==> src/rtl/button_repeat_ctrl_pkg.sv <==
// -----------------------------------------------------------------------------
// button_pkg
//   Shared definitions for the push-button command front end of the Tetris
//   game logic: channel FSM state encodings, button index constants and the
//   number of buttons.
//   Optional feature macro used by the importing files: AUTO_REPEAT_EN.
// -----------------------------------------------------------------------------
package button_pkg;

   localparam int unsigned NUM_BTN = 5;

   // Bit positions of each button in o_lvl and REPEAT_MASK.
   localparam int unsigned BTN_C = 0;
   localparam int unsigned BTN_E = 1;
   localparam int unsigned BTN_W = 2;
   localparam int unsigned BTN_S = 3;
   localparam int unsigned BTN_N = 4;

   // Per-channel state. HOLD_DLY/HOLD_RPT are only reachable when
   // AUTO_REPEAT_EN is defined.
   typedef enum logic [1:0] {
      IDLE     = 2'd0,
      HELD     = 2'd1,
      HOLD_DLY = 2'd2,
      HOLD_RPT = 2'd3
   } ch_state_t;

endpackage

==> src/rtl/button_repeat_ctrl_if.sv <==
// -----------------------------------------------------------------------------
// button_repeat_ctrl_if
//   Bundle between a button source and a button channel.
//   raw     : raw asynchronous button level(s), 1 = pressed
//   pls     : registered single-cycle command pulse(s)
//   pls_nxt : value pls takes on the next edge (lets the consumer build
//             registered aggregates aligned with pls)
//   lvl     : debounced level(s)
//   modport master : the channel side (drives pls/pls_nxt/lvl)
//   modport slave  : the source/consumer side (drives raw)
// -----------------------------------------------------------------------------
interface button_repeat_ctrl_if #(
   parameter int unsigned W = 1
);
   logic [W-1:0] raw;
   logic [W-1:0] pls;
   logic [W-1:0] pls_nxt;
   logic [W-1:0] lvl;

   modport master (input raw, output pls, output pls_nxt, output lvl);
   modport slave  (output raw, input pls, input pls_nxt, input lvl);
endinterface

==> src/rtl/button_repeat_ctrl_channel.sv <==
// -----------------------------------------------------------------------------
// button_channel
//   One push-button: two-flop synchroniser, debounce filter, press pulse and
//   optional hold-to-repeat.
//   Macro AUTO_REPEAT_EN: when defined, the HOLD_DLY/HOLD_RPT states and the
//   repeat counter are built and REPEAT_EN selects them after a press; when
//   undefined every press goes IDLE->HELD (one pulse per press).
//   Ports:
//     clk  : clock
//     rst  : synchronous active-high reset
//     bus  : master modport (raw in; pls, pls_nxt, lvl out)
// -----------------------------------------------------------------------------
module button_channel
   import button_pkg::*;
#(
   parameter int unsigned CW         = 24,
   parameter int unsigned DEB_CYC    = 250000
`ifdef AUTO_REPEAT_EN
   ,
   parameter int unsigned DELAY_CYC  = 6250000,
   parameter int unsigned REPEAT_CYC = 1250000,
   parameter bit          REPEAT_EN  = 1'b0
`endif
) (
   input  logic                 clk,
   input  logic                 rst,
   button_repeat_ctrl_if.master bus
);

   localparam logic [CW-1:0] DEB_LAST = CW'(DEB_CYC - 1);

   logic          r_sync1;
   logic          r_sync2;
   logic          r_lvl;
   logic          r_pls;
   logic [CW-1:0] r_deb_cnt;
   ch_state_t     r_state;

   logic w_mismatch;
   logic w_accept;
   logic w_press;
   logic w_release;
   logic w_pls_nxt;

   assign w_mismatch = (r_sync2 != r_lvl);
   assign w_accept   = w_mismatch && (r_deb_cnt == DEB_LAST);
   assign w_press    = w_accept && !r_lvl;
   assign w_release  = w_accept &&  r_lvl;

`ifdef AUTO_REPEAT_EN
   localparam logic [CW-1:0] DLY_LAST = CW'(DELAY_CYC - 1);
   localparam logic [CW-1:0] RPT_LAST = CW'(REPEAT_CYC - 1);
   logic [CW-1:0] r_rpt_cnt;
`endif

   // Pulse decision shared by the channel register and the top-level
   // registered OR, so both see the pulse on the same edge.
   // An accepted release always wins over a coincident repeat pulse.
   always_comb begin
      w_pls_nxt = 1'b0;
      case (r_state)
         IDLE: w_pls_nxt = w_press;
`ifdef AUTO_REPEAT_EN
         // The initial delay only advances while the synchronised input is
         // still pressed, so a release seen during the delay can never
         // produce a repeat even before the debounce accepts it.
         HOLD_DLY: w_pls_nxt = !w_release && r_sync2 && (r_rpt_cnt == DLY_LAST);
         // Once repeating, the button counts as held until the release is
         // accepted; short drop-outs do not interrupt the cadence.
         HOLD_RPT: w_pls_nxt = !w_release && (r_rpt_cnt == RPT_LAST);
`endif
         default: w_pls_nxt = 1'b0;
      endcase
   end

   always_ff @(posedge clk) begin
      if (rst) begin
         r_sync1   <= 1'b0;
         r_sync2   <= 1'b0;
         r_lvl     <= 1'b0;
         r_pls     <= 1'b0;
         r_deb_cnt <= '0;
         r_state   <= IDLE;
`ifdef AUTO_REPEAT_EN
         r_rpt_cnt <= '0;
`endif
      end else begin
         r_sync1 <= bus.raw;
         r_sync2 <= r_sync1;
         r_pls   <= w_pls_nxt;

         if (!w_mismatch || w_accept) begin
            r_deb_cnt <= '0;
         end else if (r_deb_cnt != DEB_LAST) begin
            r_deb_cnt <= r_deb_cnt + 1'b1;
         end

         if (w_accept) begin
            r_lvl <= r_sync2;
         end

         case (r_state)
            IDLE: begin
               if (w_press) begin
`ifdef AUTO_REPEAT_EN
                  r_rpt_cnt <= '0;
                  r_state   <= REPEAT_EN ? HOLD_DLY : HELD;
`else
                  r_state   <= HELD;
`endif
               end
            end
            HELD: begin
               if (w_release) begin
                  r_state <= IDLE;
               end
            end
`ifdef AUTO_REPEAT_EN
            HOLD_DLY: begin
               if (w_release) begin
                  r_rpt_cnt <= '0;
                  r_state   <= IDLE;
               end else if (r_sync2) begin
                  if (r_rpt_cnt == DLY_LAST) begin
                     r_rpt_cnt <= '0;
                     r_state   <= HOLD_RPT;
                  end else begin
                     r_rpt_cnt <= r_rpt_cnt + 1'b1;
                  end
               end
            end
            HOLD_RPT: begin
               if (w_release) begin
                  r_rpt_cnt <= '0;
                  r_state   <= IDLE;
               end else if (r_rpt_cnt == RPT_LAST) begin
                  r_rpt_cnt <= '0;
               end else begin
                  r_rpt_cnt <= r_rpt_cnt + 1'b1;
               end
            end
`endif
            default: r_state <= IDLE;
         endcase
      end
   end

   assign bus.pls     = r_pls;
   assign bus.pls_nxt = w_pls_nxt;
   assign bus.lvl     = r_lvl;

endmodule

==> src/rtl/button_repeat_ctrl.sv <==
// -----------------------------------------------------------------------------
// button_repeat_ctrl
//   Turns the five raw board buttons (C/E/W/S/N) into clean single-cycle
//   command pulses for the Tetris game logic.
//   Macro AUTO_REPEAT_EN: when defined, buttons selected by REPEAT_MASK
//   auto-repeat while held; when undefined REPEAT_MASK is ignored and each
//   accepted press gives exactly one pulse.
//   Ports:
//     clk, rst            : clock, synchronous active-high reset
//     i_button_c/e/w/s/n  : raw asynchronous buttons, 1 = pressed
//     o_pls_c/e/w/s/n     : single-cycle command pulses
//     o_lvl[4:0]          : debounced levels, bit0=C .. bit4=N
//     o_any_pls           : registered OR of the five pulses
// -----------------------------------------------------------------------------
module button_repeat_ctrl
   import button_pkg::*;
#(
   parameter int unsigned        CW          = 24,
   parameter int unsigned        DEB_CYC     = 250000,
   parameter int unsigned        DELAY_CYC   = 6250000,
   parameter int unsigned        REPEAT_CYC  = 1250000,
   parameter logic [NUM_BTN-1:0] REPEAT_MASK = 5'b00110
) (
   input  logic               clk,
   input  logic               rst,
   input  logic               i_button_c,
   input  logic               i_button_e,
   input  logic               i_button_w,
   input  logic               i_button_s,
   input  logic               i_button_n,
   output logic               o_pls_c,
   output logic               o_pls_e,
   output logic               o_pls_w,
   output logic               o_pls_s,
   output logic               o_pls_n,
   output logic [NUM_BTN-1:0] o_lvl,
   output logic               o_any_pls
);

   logic [NUM_BTN-1:0] w_raw;
   logic [NUM_BTN-1:0] w_pls;
   logic [NUM_BTN-1:0] w_pls_nxt;
   logic               r_any_pls;

   assign w_raw[BTN_C] = i_button_c;
   assign w_raw[BTN_E] = i_button_e;
   assign w_raw[BTN_W] = i_button_w;
   assign w_raw[BTN_S] = i_button_s;
   assign w_raw[BTN_N] = i_button_n;

   for (genvar g = 0; g < NUM_BTN; g++) begin : g_ch
      button_repeat_ctrl_if #(.W(1)) u_if ();

      assign u_if.raw     = w_raw[g];
      assign w_pls[g]     = u_if.pls;
      assign w_pls_nxt[g] = u_if.pls_nxt;
      assign o_lvl[g]     = u_if.lvl;

      button_channel #(
         .CW         (CW),
         .DEB_CYC    (DEB_CYC)
`ifdef AUTO_REPEAT_EN
         ,
         .DELAY_CYC  (DELAY_CYC),
         .REPEAT_CYC (REPEAT_CYC),
         .REPEAT_EN  (REPEAT_MASK[g])
`endif
      ) u_ch (
         .clk (clk),
         .rst (rst),
         .bus (u_if.master)
      );
   end

   // Registered from the channels' next-pulse values so it lands on the
   // same edge as the individual pulses.
   always_ff @(posedge clk) begin
      if (rst) begin
         r_any_pls <= 1'b0;
      end else begin
         r_any_pls <= |w_pls_nxt;
      end
   end

   assign o_pls_c   = w_pls[BTN_C];
   assign o_pls_e   = w_pls[BTN_E];
   assign o_pls_w   = w_pls[BTN_W];
   assign o_pls_s   = w_pls[BTN_S];
   assign o_pls_n   = w_pls[BTN_N];
   assign o_any_pls = r_any_pls;

endmodule

==> config.mk <==
export PLATFORM = ihp-sg13g2
export DESIGN_NAME = button_repeat_ctrl
export DESIGN_NICKNAME = d
export VERILOG_FILES = /design/src/rtl/button_repeat_ctrl_pkg.sv /design/src/rtl/button_repeat_ctrl_if.sv /design/src/rtl/button_repeat_ctrl_channel.sv /design/src/rtl/button_repeat_ctrl.sv
export SDC_FILE = /design/constraint.sdc
export NUM_CORES = 1
export LEC_CHECK = 0
export ABC_AREA = 1
export BUFFER_PORTS_ARGS = -buffer_cell sg13g2_buf_2
export CORE_ASPECT_RATIO = 1.75
export CORE_MARGIN = 25
export CORE_UTILIZATION = 62
export CTS_BUF_LIST = sg13g2_buf_8
export DETAILED_ROUTE_END_ITERATION = 10
export GPL_TIMING_DRIVEN = 0
export MAX_ROUTING_LAYER = Metal4
export PLACE_DENSITY = 0.83
export SETUP_SLACK_MARGIN = 0.15
export SYNTH_ARGS = -nofsm -noshare
export SYNTH_HDL_FRONTEND = slang
export SYNTH_HIERARCHICAL = 1
export SYNTH_SLANG_ARGS = --single-unit
==> constraint.sdc <==
create_clock -name clk -period 2.2 [get_ports clk]
set_input_delay 0.44 -clock clk [delete_from_list [all_inputs] [get_ports clk]]
set_output_delay 0.44 -clock clk [all_outputs]
set_load 0.02 [all_outputs]
==> results of run 1 <==
[cell usage in the layout, fill, tap and decap left out, drive strengths merged, types with 21 or more instances in the layout]
cell type,n
buf,123
dfrbpq,146
inv,144
nand2,71
nand4,23
nor2,149
nor2b,39
nor3,125
o21ai,21
tiehi,146
[through the flow]
step            util  total power, W  hold slack, ps
2_1_floorplan      -         0.00369             243
3_3_place_gp   0.692         0.00370             249
3_5_place_dp   0.697         0.00370             249
4_1_cts        0.759         0.00617             255
5_1_grt        0.770         0.00632             256
6_report       0.770         0.00615             255
[state kept, by name (all words and copies together) (netlist names)]
| name | cells |
|---|---|
| g_ch.u_ch/bus.lvl | 5 |
| g_ch.u_ch/bus.pls | 5 |
| g_ch.u_ch/r_deb_cnt | 120 |
| g_ch.u_ch/r_state | 5 |
| g_ch.u_ch/r_sync1 | 5 |
| g_ch.u_ch/r_sync2 | 5 |
| o_any_pls | 1 |
[synthesized netlist by cell type (all sizes together)]
cell type    n
and3         3
nand4       23
buf         14
nand2b      10
nand2       71
dfrbpq     146
nand3       16
a21oi       16
inv        130
nor2b       39
nor2       149
nor4         9
a21o         1
or4          4
nor3       125
nand3b       4
o21ai       21
tiehi        6
and2        16
[cells by family after synthesis]
logic type	count (synthesis)	share of synthesized area
flops	146	0.570
compound gates	38	0.0277
simple gates	469	0.334
buf+inv	144	0.0647
other cells	6	0.00347
[final timing paths]
| check | end | slack [ps] | depth (start not counted) |
|---|---|---|---|
| min reg2reg | g_ch[4].u_ch/r_sync2 | 260 | 1 |
| max | g_ch[2].u_ch/r_deb_cnt[23] | 250 | 12 |
| max reg2reg | g_ch[2].u_ch/r_deb_cnt[23] | 250 | 12 |
| min | g_ch[4].u_ch/r_sync2 | 260 | 1 |
[area by class of cell]
class | instances | area share
Clock inverter | 14 | 0.00499
Buffer | 14 | 0.00677
Multi-Input combinational cell | 507 | 0.298
Clock buffer | 49 | 0.0757
Sequential cell | 146 | 0.468
Tie cell | 146 | 0.0694
Inverter | 130 | 0.0464
Timing Repair Buffer | 60 | 0.0309
[layer usage]
layer | GRT usage | part of all wire | vias to the layer above
Metal1 | - | - | 3058
Metal5 | - | 0 | -
Metal2 | 0.204 | 0.62 | 2441
Metal3 | 0.0858 | 0.34 | 152
Metal4 | 0.00141 | 0.044 | 0
[timing repair]
item | 4_1_cts | 5_1_grt
gates resized for setup | 0 | 1
setup buffers | 0 | 30
setup endpoints to repair | 0 | 21
[power by group]
group	switching (W)	internal (W)	total, W
Sequential	0.00000357	0.00361	0.00361
Combinational	0.0000538	0.0000147	0.0000686
Clock	0.000828	0.00165	0.00247
Total	0.000885	0.00527	0.00615
==> flow_metrics.env, run 1 <==
export IMPL_cp_cell_sequence="nand2_2 -> nor3_2 -> nand4_1 -> buf_2 -> nor3_2 -> nand4_1 -> nor3_2 -> nand4_1 -> nor3_2 -> nand2_2 -> nand2b_2 -> nor2b_1"
export IMPL_crit_top_cell="nor3_2"
export IMPL_tns_ps=0
export IMPL_clk_latency_ps=300
export IMPL_finalWeightedCongestion=0.566
export IMPL_drv_fanout=1
export IMPL_netlist_instances=803
export IMPL_maxSlewViolCount=0
export IMPL_nNetsFinal=1061
export IMPL_antenna_cells=0
export IMPL_dieArea_mm2=0.0375
export IMPL_place_area_mm2=0.0138
export IMPL_initial_utilization=0.633
export IMPL_cpLargestDelayFamily="simple AND/OR/NAND/NOR gates"
export IMPL_postCtsHoldBufs=0
export IMPL_grt_pass1_vias=5413
export IMPL_slew_headroom=0.803
export IMPL_coreArea_mm2=0.0198
export IMPL_post_place_ws_ps=212
export IMPL_drt_total_wl_um=18800
export IMPL_required_ps=2370
export IMPL_critPathLaunch="g_ch[2].u_ch/r_deb_cnt[1]"
export IMPL_grt_setup_unrepaired="no"
export IMPL_slowest_delay_ps=220
export IMPL_arrival_ps=2120
export IMPL_drive_gt1_frac=0.107
export IMPL_antenna_found_initial=0
export IMPL_crit_buf_inv=1
export IMPL_peakVddDrop_uv=5630
export IMPL_yosysWarnings=8
export IMPL_vias=5651
export IMPL_cts_inserted_buffers=49
export IMPL_leakage_nw=362
export IMPL_final_min_clock_period_ps=1950
export IMPL_crit_type="reg -> reg"
export IMPL_grt_max_degree=17
export IMPL_synth_area_mm2=0.0126
export IMPL_post_route_period_util=0.886
export IMPL_fin_area_mm2=0.0153
export IMPL_reg2reg_from="g_ch[2].u_ch/r_deb_cnt[1]"
export IMPL_cp_max_fo=5
export IMPL_areaGrowthSynthToFinish_pct=21.7
export IMPL_fin_ws_ps=251
export IMPL_synth_seq_area_share=0.570
export IMPL_finalHoldViolCount=0
export IMPL_holdCritStartpoint="g_ch[4].u_ch/r_sync1"
export IMPL_synth_area_leaders="dfrbpq_1, nor2_1, nor3_1"
export IMPL_grt_pass1_wl_um=31100
export IMPL_skew_ps=7.70
export IMPL_firstDrtPassIters=5
export IMPL_chipHeight_um=238
export IMPL_hold_class="reg -> reg"
export IMPL_crit_slowest_cell="nand4_1"
export IMPL_p_per_area_mw_per_mm2=403
export IMPL_max_slew_worst_pin_slew_ps=495
export IMPL_wl_metal3_um=6360
export IMPL_max_freq_ghz=0.513
export IMPL_status="finished, violations left"
export IMPL_grt_overflow=0
export IMPL_numClockSinks=146
export IMPL_htree_levels=5
export IMPL_grtUsageTotal=0.0961
export IMPL_io_pins=18
export IMPL_clockBufferDepth=3
export IMPL_nWellTaps=0
export IMPL_num_rows=49
export IMPL_wl_per_cell_um=17.7
export IMPL_die_w_um=158
export IMPL_finalNonFillerCells=1066
export IMPL_post_route_drc_count=0
export IMPL_dp_cells=973
export IMPL_avgSynthCellArea_um2=15.6
export IMPL_seqCellArea_mm2=0.00715
export IMPL_maxCapViolCount=0
export IMPL_metal2_length_um=11700
export IMPL_numPortBuffers=17
export IMPL_cts_tree="built"
export IMPL_num_fill_cells=846
export IMPL_clk_pin_slew_worst_paths_ps=20
export IMPL_synth_cell_types=26
export IMPL_synth_top_area_frac=0.570
export IMPL_cp_start_kind="flop"
export IMPL_antenna_left=0
export IMPL_end_kind="flop"
export IMPL_dp_hpwl_um=13600
export IMPL_multi_input_area_mm2=0.00455
export IMPL_finalSetupViolations=0
export IMPL_drtIter0Drc=318
export IMPL_via_per_inst=5.30
export IMPL_wl_metal4_um=828
export IMPL_failed_checks="fanout limit"
export IMPL_yosys_register_bits=146
export IMPL_cts_root_buf="buf_8"
export IMPL_synth_area_leader_cell="dfrbpq_1"
No activity file was read; power rests on OpenSTA's default activity.
==> run 2: changes to the inputs <==
--- a/config.mk
+++ b/config.mk
@@ -5,16 +5,16 @@
 export SDC_FILE = /design/constraint.sdc
 export NUM_CORES = 1
 export LEC_CHECK = 0
-export ABC_AREA = 1
+export ABC_AREA = 0
 export BUFFER_PORTS_ARGS = -buffer_cell sg13g2_buf_2
 export CORE_ASPECT_RATIO = 1.75
 export CORE_MARGIN = 25
-export CORE_UTILIZATION = 62
+export CORE_UTILIZATION = 63
 export CTS_BUF_LIST = sg13g2_buf_8
 export DETAILED_ROUTE_END_ITERATION = 10
 export GPL_TIMING_DRIVEN = 0
 export MAX_ROUTING_LAYER = Metal4
-export PLACE_DENSITY = 0.83
+export PLACE_DENSITY = 0.84
 export SETUP_SLACK_MARGIN = 0.15
 export SYNTH_ARGS = -nofsm -noshare
 export SYNTH_HDL_FRONTEND = slang
==> run 2 against run 1 <==
The flow still finishes with violations (fanout limit); sequential share of layout area shrank 3.4 points; setup slack gained 240 ps; area after synthesis grew 11%; global-route usage grew 0.37 points; critical path type unchanged; first-iteration DRC count grew 47%; clock-buffer cell count is the same; clock skew grew 1.0 ps; sequential power is essentially flat; total power grew 0.77%; critical endpoint is now g_ch[4].u_ch/r_deb_cnt[10]; wire length grew 9.2%; clock power is essentially flat.
==> flow_metrics.env, run 2 <==
export IMPL_status="finished, violations left"
export IMPL_failed_checks="fanout limit"
export IMPL_cp_cell_sequence="and4_1 -> buf_2 -> buf_1 -> nand3_1 -> o21ai_1 -> buf_4 -> buf_16 -> buf_1 -> nor2_2"
export IMPL_end_kind="flop"
export IMPL_arrival_ps=1870
export IMPL_grt_max_degree=17
export IMPL_reg2reg_from="g_ch[4].u_ch/r_deb_cnt[14]"
export IMPL_p_per_area_mw_per_mm2=377
export IMPL_initial_utilization=0.647
export IMPL_peakVddDrop_uv=5870
export IMPL_coreArea_mm2=0.0215
export IMPL_io_pins=18
export IMPL_post_cts_setup_buffer_count=0
export IMPL_holdPathEnd="g_ch[3].u_ch/r_sync2"
export IMPL_finalWeightedCongestion=0.602
export IMPL_regMostFlops="g_ch.u_ch/r_deb_cnt"
export IMPL_antenna_left=0
export IMPL_grt_overflow=0
export IMPL_numClockSinks=146
export IMPL_wl_metal3_um=7000
export IMPL_synth_comb_area_leader="simple AND/OR/NAND/NOR gates"
export IMPL_crit_buf_inv=5
export IMPL_crit_type="reg -> reg"
export IMPL_r2r_setup_slack_ps=490
export IMPL_via_per_inst=5.78
export IMPL_synth_xor_xnor_area_share=0.109
export IMPL_synth_most_common_cell="dfrbpq_1"
export IMPL_total_power_w=0.00620
export IMPL_cts_inserted_buffers=49
export IMPL_htree_levels=5
export IMPL_grtUsageTotal=0.0998
export IMPL_grt_setup_unrepaired="no"
export IMPL_post_route_drc_count=0
export IMPL_finalSetupViolations=0
export IMPL_clk_latency_ps=300
export IMPL_nWellTaps=0
export IMPL_tns_ps=0
export IMPL_crit_slowest_cell="dfrbpq_1"
export IMPL_antenna_found_initial=0
export IMPL_slowest_delay_ps=240
export IMPL_hold_class="reg -> reg"
export IMPL_largest_reg_flops=120
export IMPL_synth_top_area_frac=0.515
export IMPL_areaGrowthSynthToFinish_pct=18.4
export IMPL_reg2reg_to="g_ch[4].u_ch/r_deb_cnt[10]"
export IMPL_nNetsFinal=972
export IMPL_chipHeight_um=246
export IMPL_max_freq_ghz=0.586
export IMPL_synth_simple_area_share=0.289
export IMPL_firstDrtPassIters=5
export IMPL_hold_depth=1
export IMPL_yosys_register_bits=146
export IMPL_final_cell_mix="dfrbpq_1, tiehi, nor2_2"
export IMPL_wl_per_cell_um=21.1
export IMPL_skew_ps=8.73
export IMPL_muxShareOfSynthArea=0.00575
export IMPL_maxSlewViolCount=0
export IMPL_drtIter0Drc=467
export IMPL_clk_pin_slew_worst_paths_ps=20
export IMPL_cp_start_kind="flop"
export IMPL_drt_total_wl_um=20600
export IMPL_cts_resized=0
export IMPL_max_slew_worst_pin_slew_ps=349
export IMPL_synth_area_leaders="dfrbpq_1, nor2_2, xor2_1"
export IMPL_die_w_um=162
export IMPL_leakage_nw=415
export IMPL_dieArea_mm2=0.0400
export IMPL_holdCritStartpoint="g_ch[3].u_ch/r_sync1"
export IMPL_required_ps=2370
export IMPL_final_min_clock_period_ps=1710
export IMPL_num_rows=51
export IMPL_synth_commonest_cells="dfrbpq_1, nor2_2, xor2_1, nand2_1, xnor2_1"
export IMPL_post_place_ws_ps=370
export IMPL_netlist_instances=735
export IMPL_numPortBuffers=17
export IMPL_critPathLaunch="g_ch[4].u_ch/r_deb_cnt[14]"
export IMPL_cp_max_fo=8
export IMPL_grt_pass1_vias=5600
export IMPL_synth_area_leader_cell="dfrbpq_1"
export IMPL_slew_headroom=0.861
export IMPL_dp_hpwl_um=14900
export IMPL_hold_ws_ps=260
export IMPL_cts_root_buf="buf_8"
export IMPL_yosysWarnings=8
export IMPL_drv_fanout=1
export IMPL_post_route_period_util=0.775
export IMPL_maxCapViolCount=0
export IMPL_postCtsHoldBufs=0
export IMPL_synth_compound_area_frac=0.0314
export IMPL_crit_top_cell="buf_1"
export IMPL_postLayoutCoreUtil=0.766
export IMPL_antenna_cells=0
export IMPL_metal2_length_um=12400
export IMPL_cpLargestDelayFamily="buffers and inverters"
export IMPL_synth_area_mm2=0.0139
export IMPL_synth_cell_types=35
export IMPL_ys_flop_type="dfrbpq_1"
export IMPL_avgSynthCellArea_um2=18.9
export IMPL_drive_gt1_frac=0.222
export IMPL_vias=5651
export IMPL_grt_pass1_wl_um=34500
export IMPL_synth_seq_area_share=0.515
export IMPL_wl_metal4_um=1160
export IMPL_fin_ws_ps=494
export IMPL_clockBufferDepth=3
export IMPL_cts_tree="built"
export IMPL_r2r_cells=9
export IMPL_finalHoldViolCount=0
run 2: cell count changes after synthesis, moves of 15 or more:
cell / before / now
nor2_1: 143 / 21
inv_1: 129 / 25
nor3_1: 104 / 10
nor2_2: 6 / 93
xor2_1: 0 / 53
xnor2_1: 0 / 51
nor2b_1: 37 / 15
nor3_2: 21 / 0
and4_1: 0 / 19
nand3_1: 16 / 34
nor4_2: 0 / 15
run 2: report_power, final:
group / switching (W) / total, W / internal, W
Clock: 0.000820 / 0.00247 / 0.00165
Sequential: 0.0000132 / 0.00364 / 0.00362
Combinational: 0.0000650 / 0.0000992 / 0.0000341
Total: 0.000898 / 0.00620 / 0.00530
run 2: cell type report:
class                   instances  area (um^2)
plain buffers                  29          517
clock buffers                  49         1160
clock inverters                14         76.2
fillers                       859         5020
inverters                      25          136
multi-input cells             529         6040
flip-flops and latches        146         7150
tie cells                     146         1060
repair buffers                 39          314
run 2: routing by layer:
| layer | GRT usage | part of all wire |
|---|---|---|
| Metal2 | 0.213 | 0.60 |
| Metal3 | 0.0873 | 0.34 |
| Metal4 | 0.00246 | 0.056 |
| Metal5 | - | 0 |
run 2: how the worst max path moves through the flow:
stage / end / depth (start not counted)
5_1_grt: g_ch[4].u_ch/r_deb_cnt[14] / 9
2_1_floorplan: g_ch[4].u_ch/r_deb_cnt[14] / 7
4_1_cts: g_ch[4].u_ch/r_deb_cnt[10] / 9
6_report: g_ch[4].u_ch/r_deb_cnt[10] / 9
3_5_place_dp: g_ch[4].u_ch/r_deb_cnt[10] / 10
3_3_place_gp: o_any_pls / 7
run 2: metrics by stage:
stage,instances,cell area [um^2]
2_1_floorplan,875,14900
3_3_place_gp,892,15100
3_5_place_dp,914,15200
4_1_cts,977,16400
5_1_grt,977,16400
6_report,977,16400
run 2: worst reg2reg max path, stage delays in order (launching register included):
cell      delay, ps
dfrbpq_1        240
and4_1          160
buf_2            80
buf_1           160
nand3_1         220
o21ai_1         150
buf_4           170
buf_16           90
buf_1           230
nor2_2           90
run 2: logic make-up after synthesis:
family | Yosys count
other | 6
flip-flops | 146
AO/OA/AOI/OAI | 45
AND/OR/NAND/NOR | 376
XOR/XNOR | 104
buffers and inverters | 54
multiplexers | 4
==> run 3: changes to the inputs <==
==> constraint.sdc (replaced) <==
create_clock -name clk -period 1.6 [get_ports clk]
set_input_delay 0.32 -clock clk [delete_from_list [all_inputs] [get_ports clk]]
set_output_delay 0.32 -clock clk [all_outputs]
set_load 0.02 [all_outputs]
==> run 3 against run 2 <==
The flow still finishes with violations (fanout limit); clock-buffer cell count unchanged; hold slack got worse by 82 ps; clock power is 37% higher; largest cell class unchanged; global-route usage rose by 0.12 points; clock skew fell by 2.0 ps; non-clock buffer count up 24; critical path depth decreased by 2.
==> flow_metrics.env, run 3 (synthesized netlist as in run 2, its figures left out) <==
export IMPL_largest_reg_flops=120
export IMPL_hold_depth=2
export IMPL_cts_root_buf="buf_8"
export IMPL_grt_pass1_wl_um=34900
export IMPL_cts_tree="built"
export IMPL_required_ps=1780
export IMPL_peakVddDrop_uv=8180
export IMPL_r2r_setup_slack_ps=230
export IMPL_holdPathEnd="g_ch[2].u_ch/r_sync1"
export IMPL_maxSlewViolCount=0
export IMPL_areaGrowthSynthToFinish_pct=20.6
export IMPL_numPortBuffers=17
export IMPL_leakage_nw=405
export IMPL_antenna_found_initial=0
export IMPL_maxCapViolCount=0
export IMPL_drt_total_wl_um=21200
export IMPL_dp_hpwl_um=14900
export IMPL_grt_max_degree=17
export IMPL_end_kind="flop"
export IMPL_reg2reg_from="g_ch[1].u_ch/r_deb_cnt[4]"
export IMPL_finalSetupViolations=0
export IMPL_antenna_left=0
export IMPL_initial_utilization=0.647
export IMPL_failed_checks="fanout limit"
export IMPL_max_slew_worst_pin_slew_ps=354
export IMPL_mostFrequentLayoutCell="tiehi"
export IMPL_final_cell_mix="tiehi, dfrbpq_1, nor2_2"
export IMPL_drv_fanout=1
export IMPL_p_per_area_mw_per_mm2=510
export IMPL_die_w_um=162
export IMPL_dp_cells=914
export IMPL_hold_class="in -> reg"
export IMPL_numClockSinks=146
export IMPL_clockBufferDepth=3
export IMPL_grt_setup_unrepaired="yes"
export IMPL_cp_start_kind="flop"
export IMPL_post_route_period_util=0.858
export IMPL_status="finished, violations left"
export IMPL_finalNonFillerCells=1001
export IMPL_seqCellArea_mm2=0.00716
export IMPL_r2r_cells=7
export IMPL_multi_input_area_mm2=0.00605
export IMPL_num_rows=51
export IMPL_nWellTaps=0
export IMPL_finalWeightedCongestion=0.602
export IMPL_arrival_ps=1550
export IMPL_chipHeight_um=246
export IMPL_vias=5716
export IMPL_drive_gt1_frac=0.244
export IMPL_dieArea_mm2=0.0400
export IMPL_clk_pin_slew_worst_paths_ps=30
export IMPL_crit_type="reg -> reg"
export IMPL_postLayoutCoreUtil=0.780
export IMPL_skew_ps=6.76
export IMPL_postCtsHoldBufs=0
export IMPL_slowest_delay_ps=230
export IMPL_post_route_drc_count=0
export IMPL_antenna_cells=0
export IMPL_grtUsageTotal=0.101
export IMPL_io_pins=18
export IMPL_holdCritStartpoint="i_button_w"
export IMPL_grt_pass1_vias=5621
export IMPL_clk_latency_ps=300
export IMPL_regMostFlops="g_ch.u_ch/r_deb_cnt"
export IMPL_cpLargestDelayFamily="simple AND/OR/NAND/NOR gates"
export IMPL_nNetsFinal=996
export IMPL_cts_inserted_buffers=49
export IMPL_htree_levels=5
export IMPL_cp_max_fo=8
export IMPL_cp_cell_sequence="or4_1 -> nor4_2 -> and4_2 -> nand2b_2 -> buf_8 -> buf_2 -> nor2_2"
export IMPL_max_freq_ghz=0.729
export IMPL_grt_overflow=0
export IMPL_slew_headroom=0.859
export IMPL_reg2reg_to="g_ch[1].u_ch/r_deb_cnt[17]"
export IMPL_drtIter0Drc=411
export IMPL_wl_per_cell_um=21.2
export IMPL_crit_buf_inv=2
export IMPL_firstDrtPassIters=5
export IMPL_crit_slowest_cell="or4_1"
export IMPL_finalHoldViolCount=0
export IMPL_final_min_clock_period_ps=1370
export IMPL_coreArea_mm2=0.0215
export IMPL_num_fill_cells=828
export IMPL_via_per_inst=5.71
## run 3: cell count changes in the layout (fill, tap and decap cells not counted), sizes merged
cell	change
buf	+24
## run 3: worst max path at each step
| stage | startpoint | cells after the start | slack (ps) | to |
|---|---|---|---|---|
| final | g_ch[1].u_ch/r_deb_cnt[4] | 7 | 230 | g_ch[1].u_ch/r_deb_cnt[17] |
| after global routing | g_ch[0].u_ch/r_deb_cnt[8] | 9 | 140 | g_ch[0].u_ch/r_deb_cnt[4] |
| after CTS | g_ch[0].u_ch/r_deb_cnt[8] | 9 | 150 | g_ch[0].u_ch/r_deb_cnt[7] |
| after detailed placement | rst | 10 | -110 | g_ch[4].u_ch/r_deb_cnt[10] |
| after global placement | g_ch[1].u_ch/r_deb_cnt[4] | 7 | 220 | o_any_pls |
| after floorplan | g_ch[4].u_ch/r_deb_cnt[0] | 7 | 420 | g_ch[4].u_ch/r_deb_cnt[14] |
## run 3: metrics by stage
stage | instance area (um^2) | worst slack (ps) | power (W) | hold WS, ps | setup TNS, ps
finish | 16700 | 227 | 0.00853 | 178 | 0
global route | 16700 | 136 | 0.00878 | 143 | 0
CTS | 16600 | 150 | 0.00857 | 155 | 0
detailed placement | 15200 | -110 | 0.00517 | 257 | -1340
global placement | 15100 | 225 | 0.00515 | 249 | 0
floorplan | 14900 | 417 | 0.00513 | 243 | 0
## run 3: what timing repair did
item                       CTS  global route
setup buffers                7            17
pin swaps                    4             7
setup endpoints to repair   81            84
hold endpoints to repair     0             0
resized for setup           17            15
## run 3: area by class of cell
cell class	instances	share of cell area
sequential	146	0.427
multi-input combinational	529	0.362
clock buffer	49	0.0690
tie	146	0.0633
timing repair buffer	63	0.0347
buffer	29	0.0313
inverter	25	0.00813
clock inverter	14	0.00455
## run 3: layer usage
metal   up-vias  part of all wire  routed length, um  GRT usage
Metal1     3016                 -                  -          -
Metal3      171              0.34               7150     0.0872
Metal2     2529              0.61              13100      0.216
Metal5        -                 0                  0          -
Metal4        0             0.049               1040    0.00279
## run 3: report_power, final
part / switching, W / internal, W / total (W)
combinational: 0.0000912 / 0.0000525 / 0.000144
clock: 0.00113 / 0.00226 / 0.00339
sequential: 0.0000186 / 0.00498 / 0.00500
total: 0.00124 / 0.00730 / 0.00853
## run 3: worst register-to-register path, stage delays in order (launching register included)
cell,delay [ps]
dfrbpq_1,220
or4_1,230
nor4_2,130
and4_2,210
nand2b_2,150
buf_8,100
buf_2,140
nor2_2,60
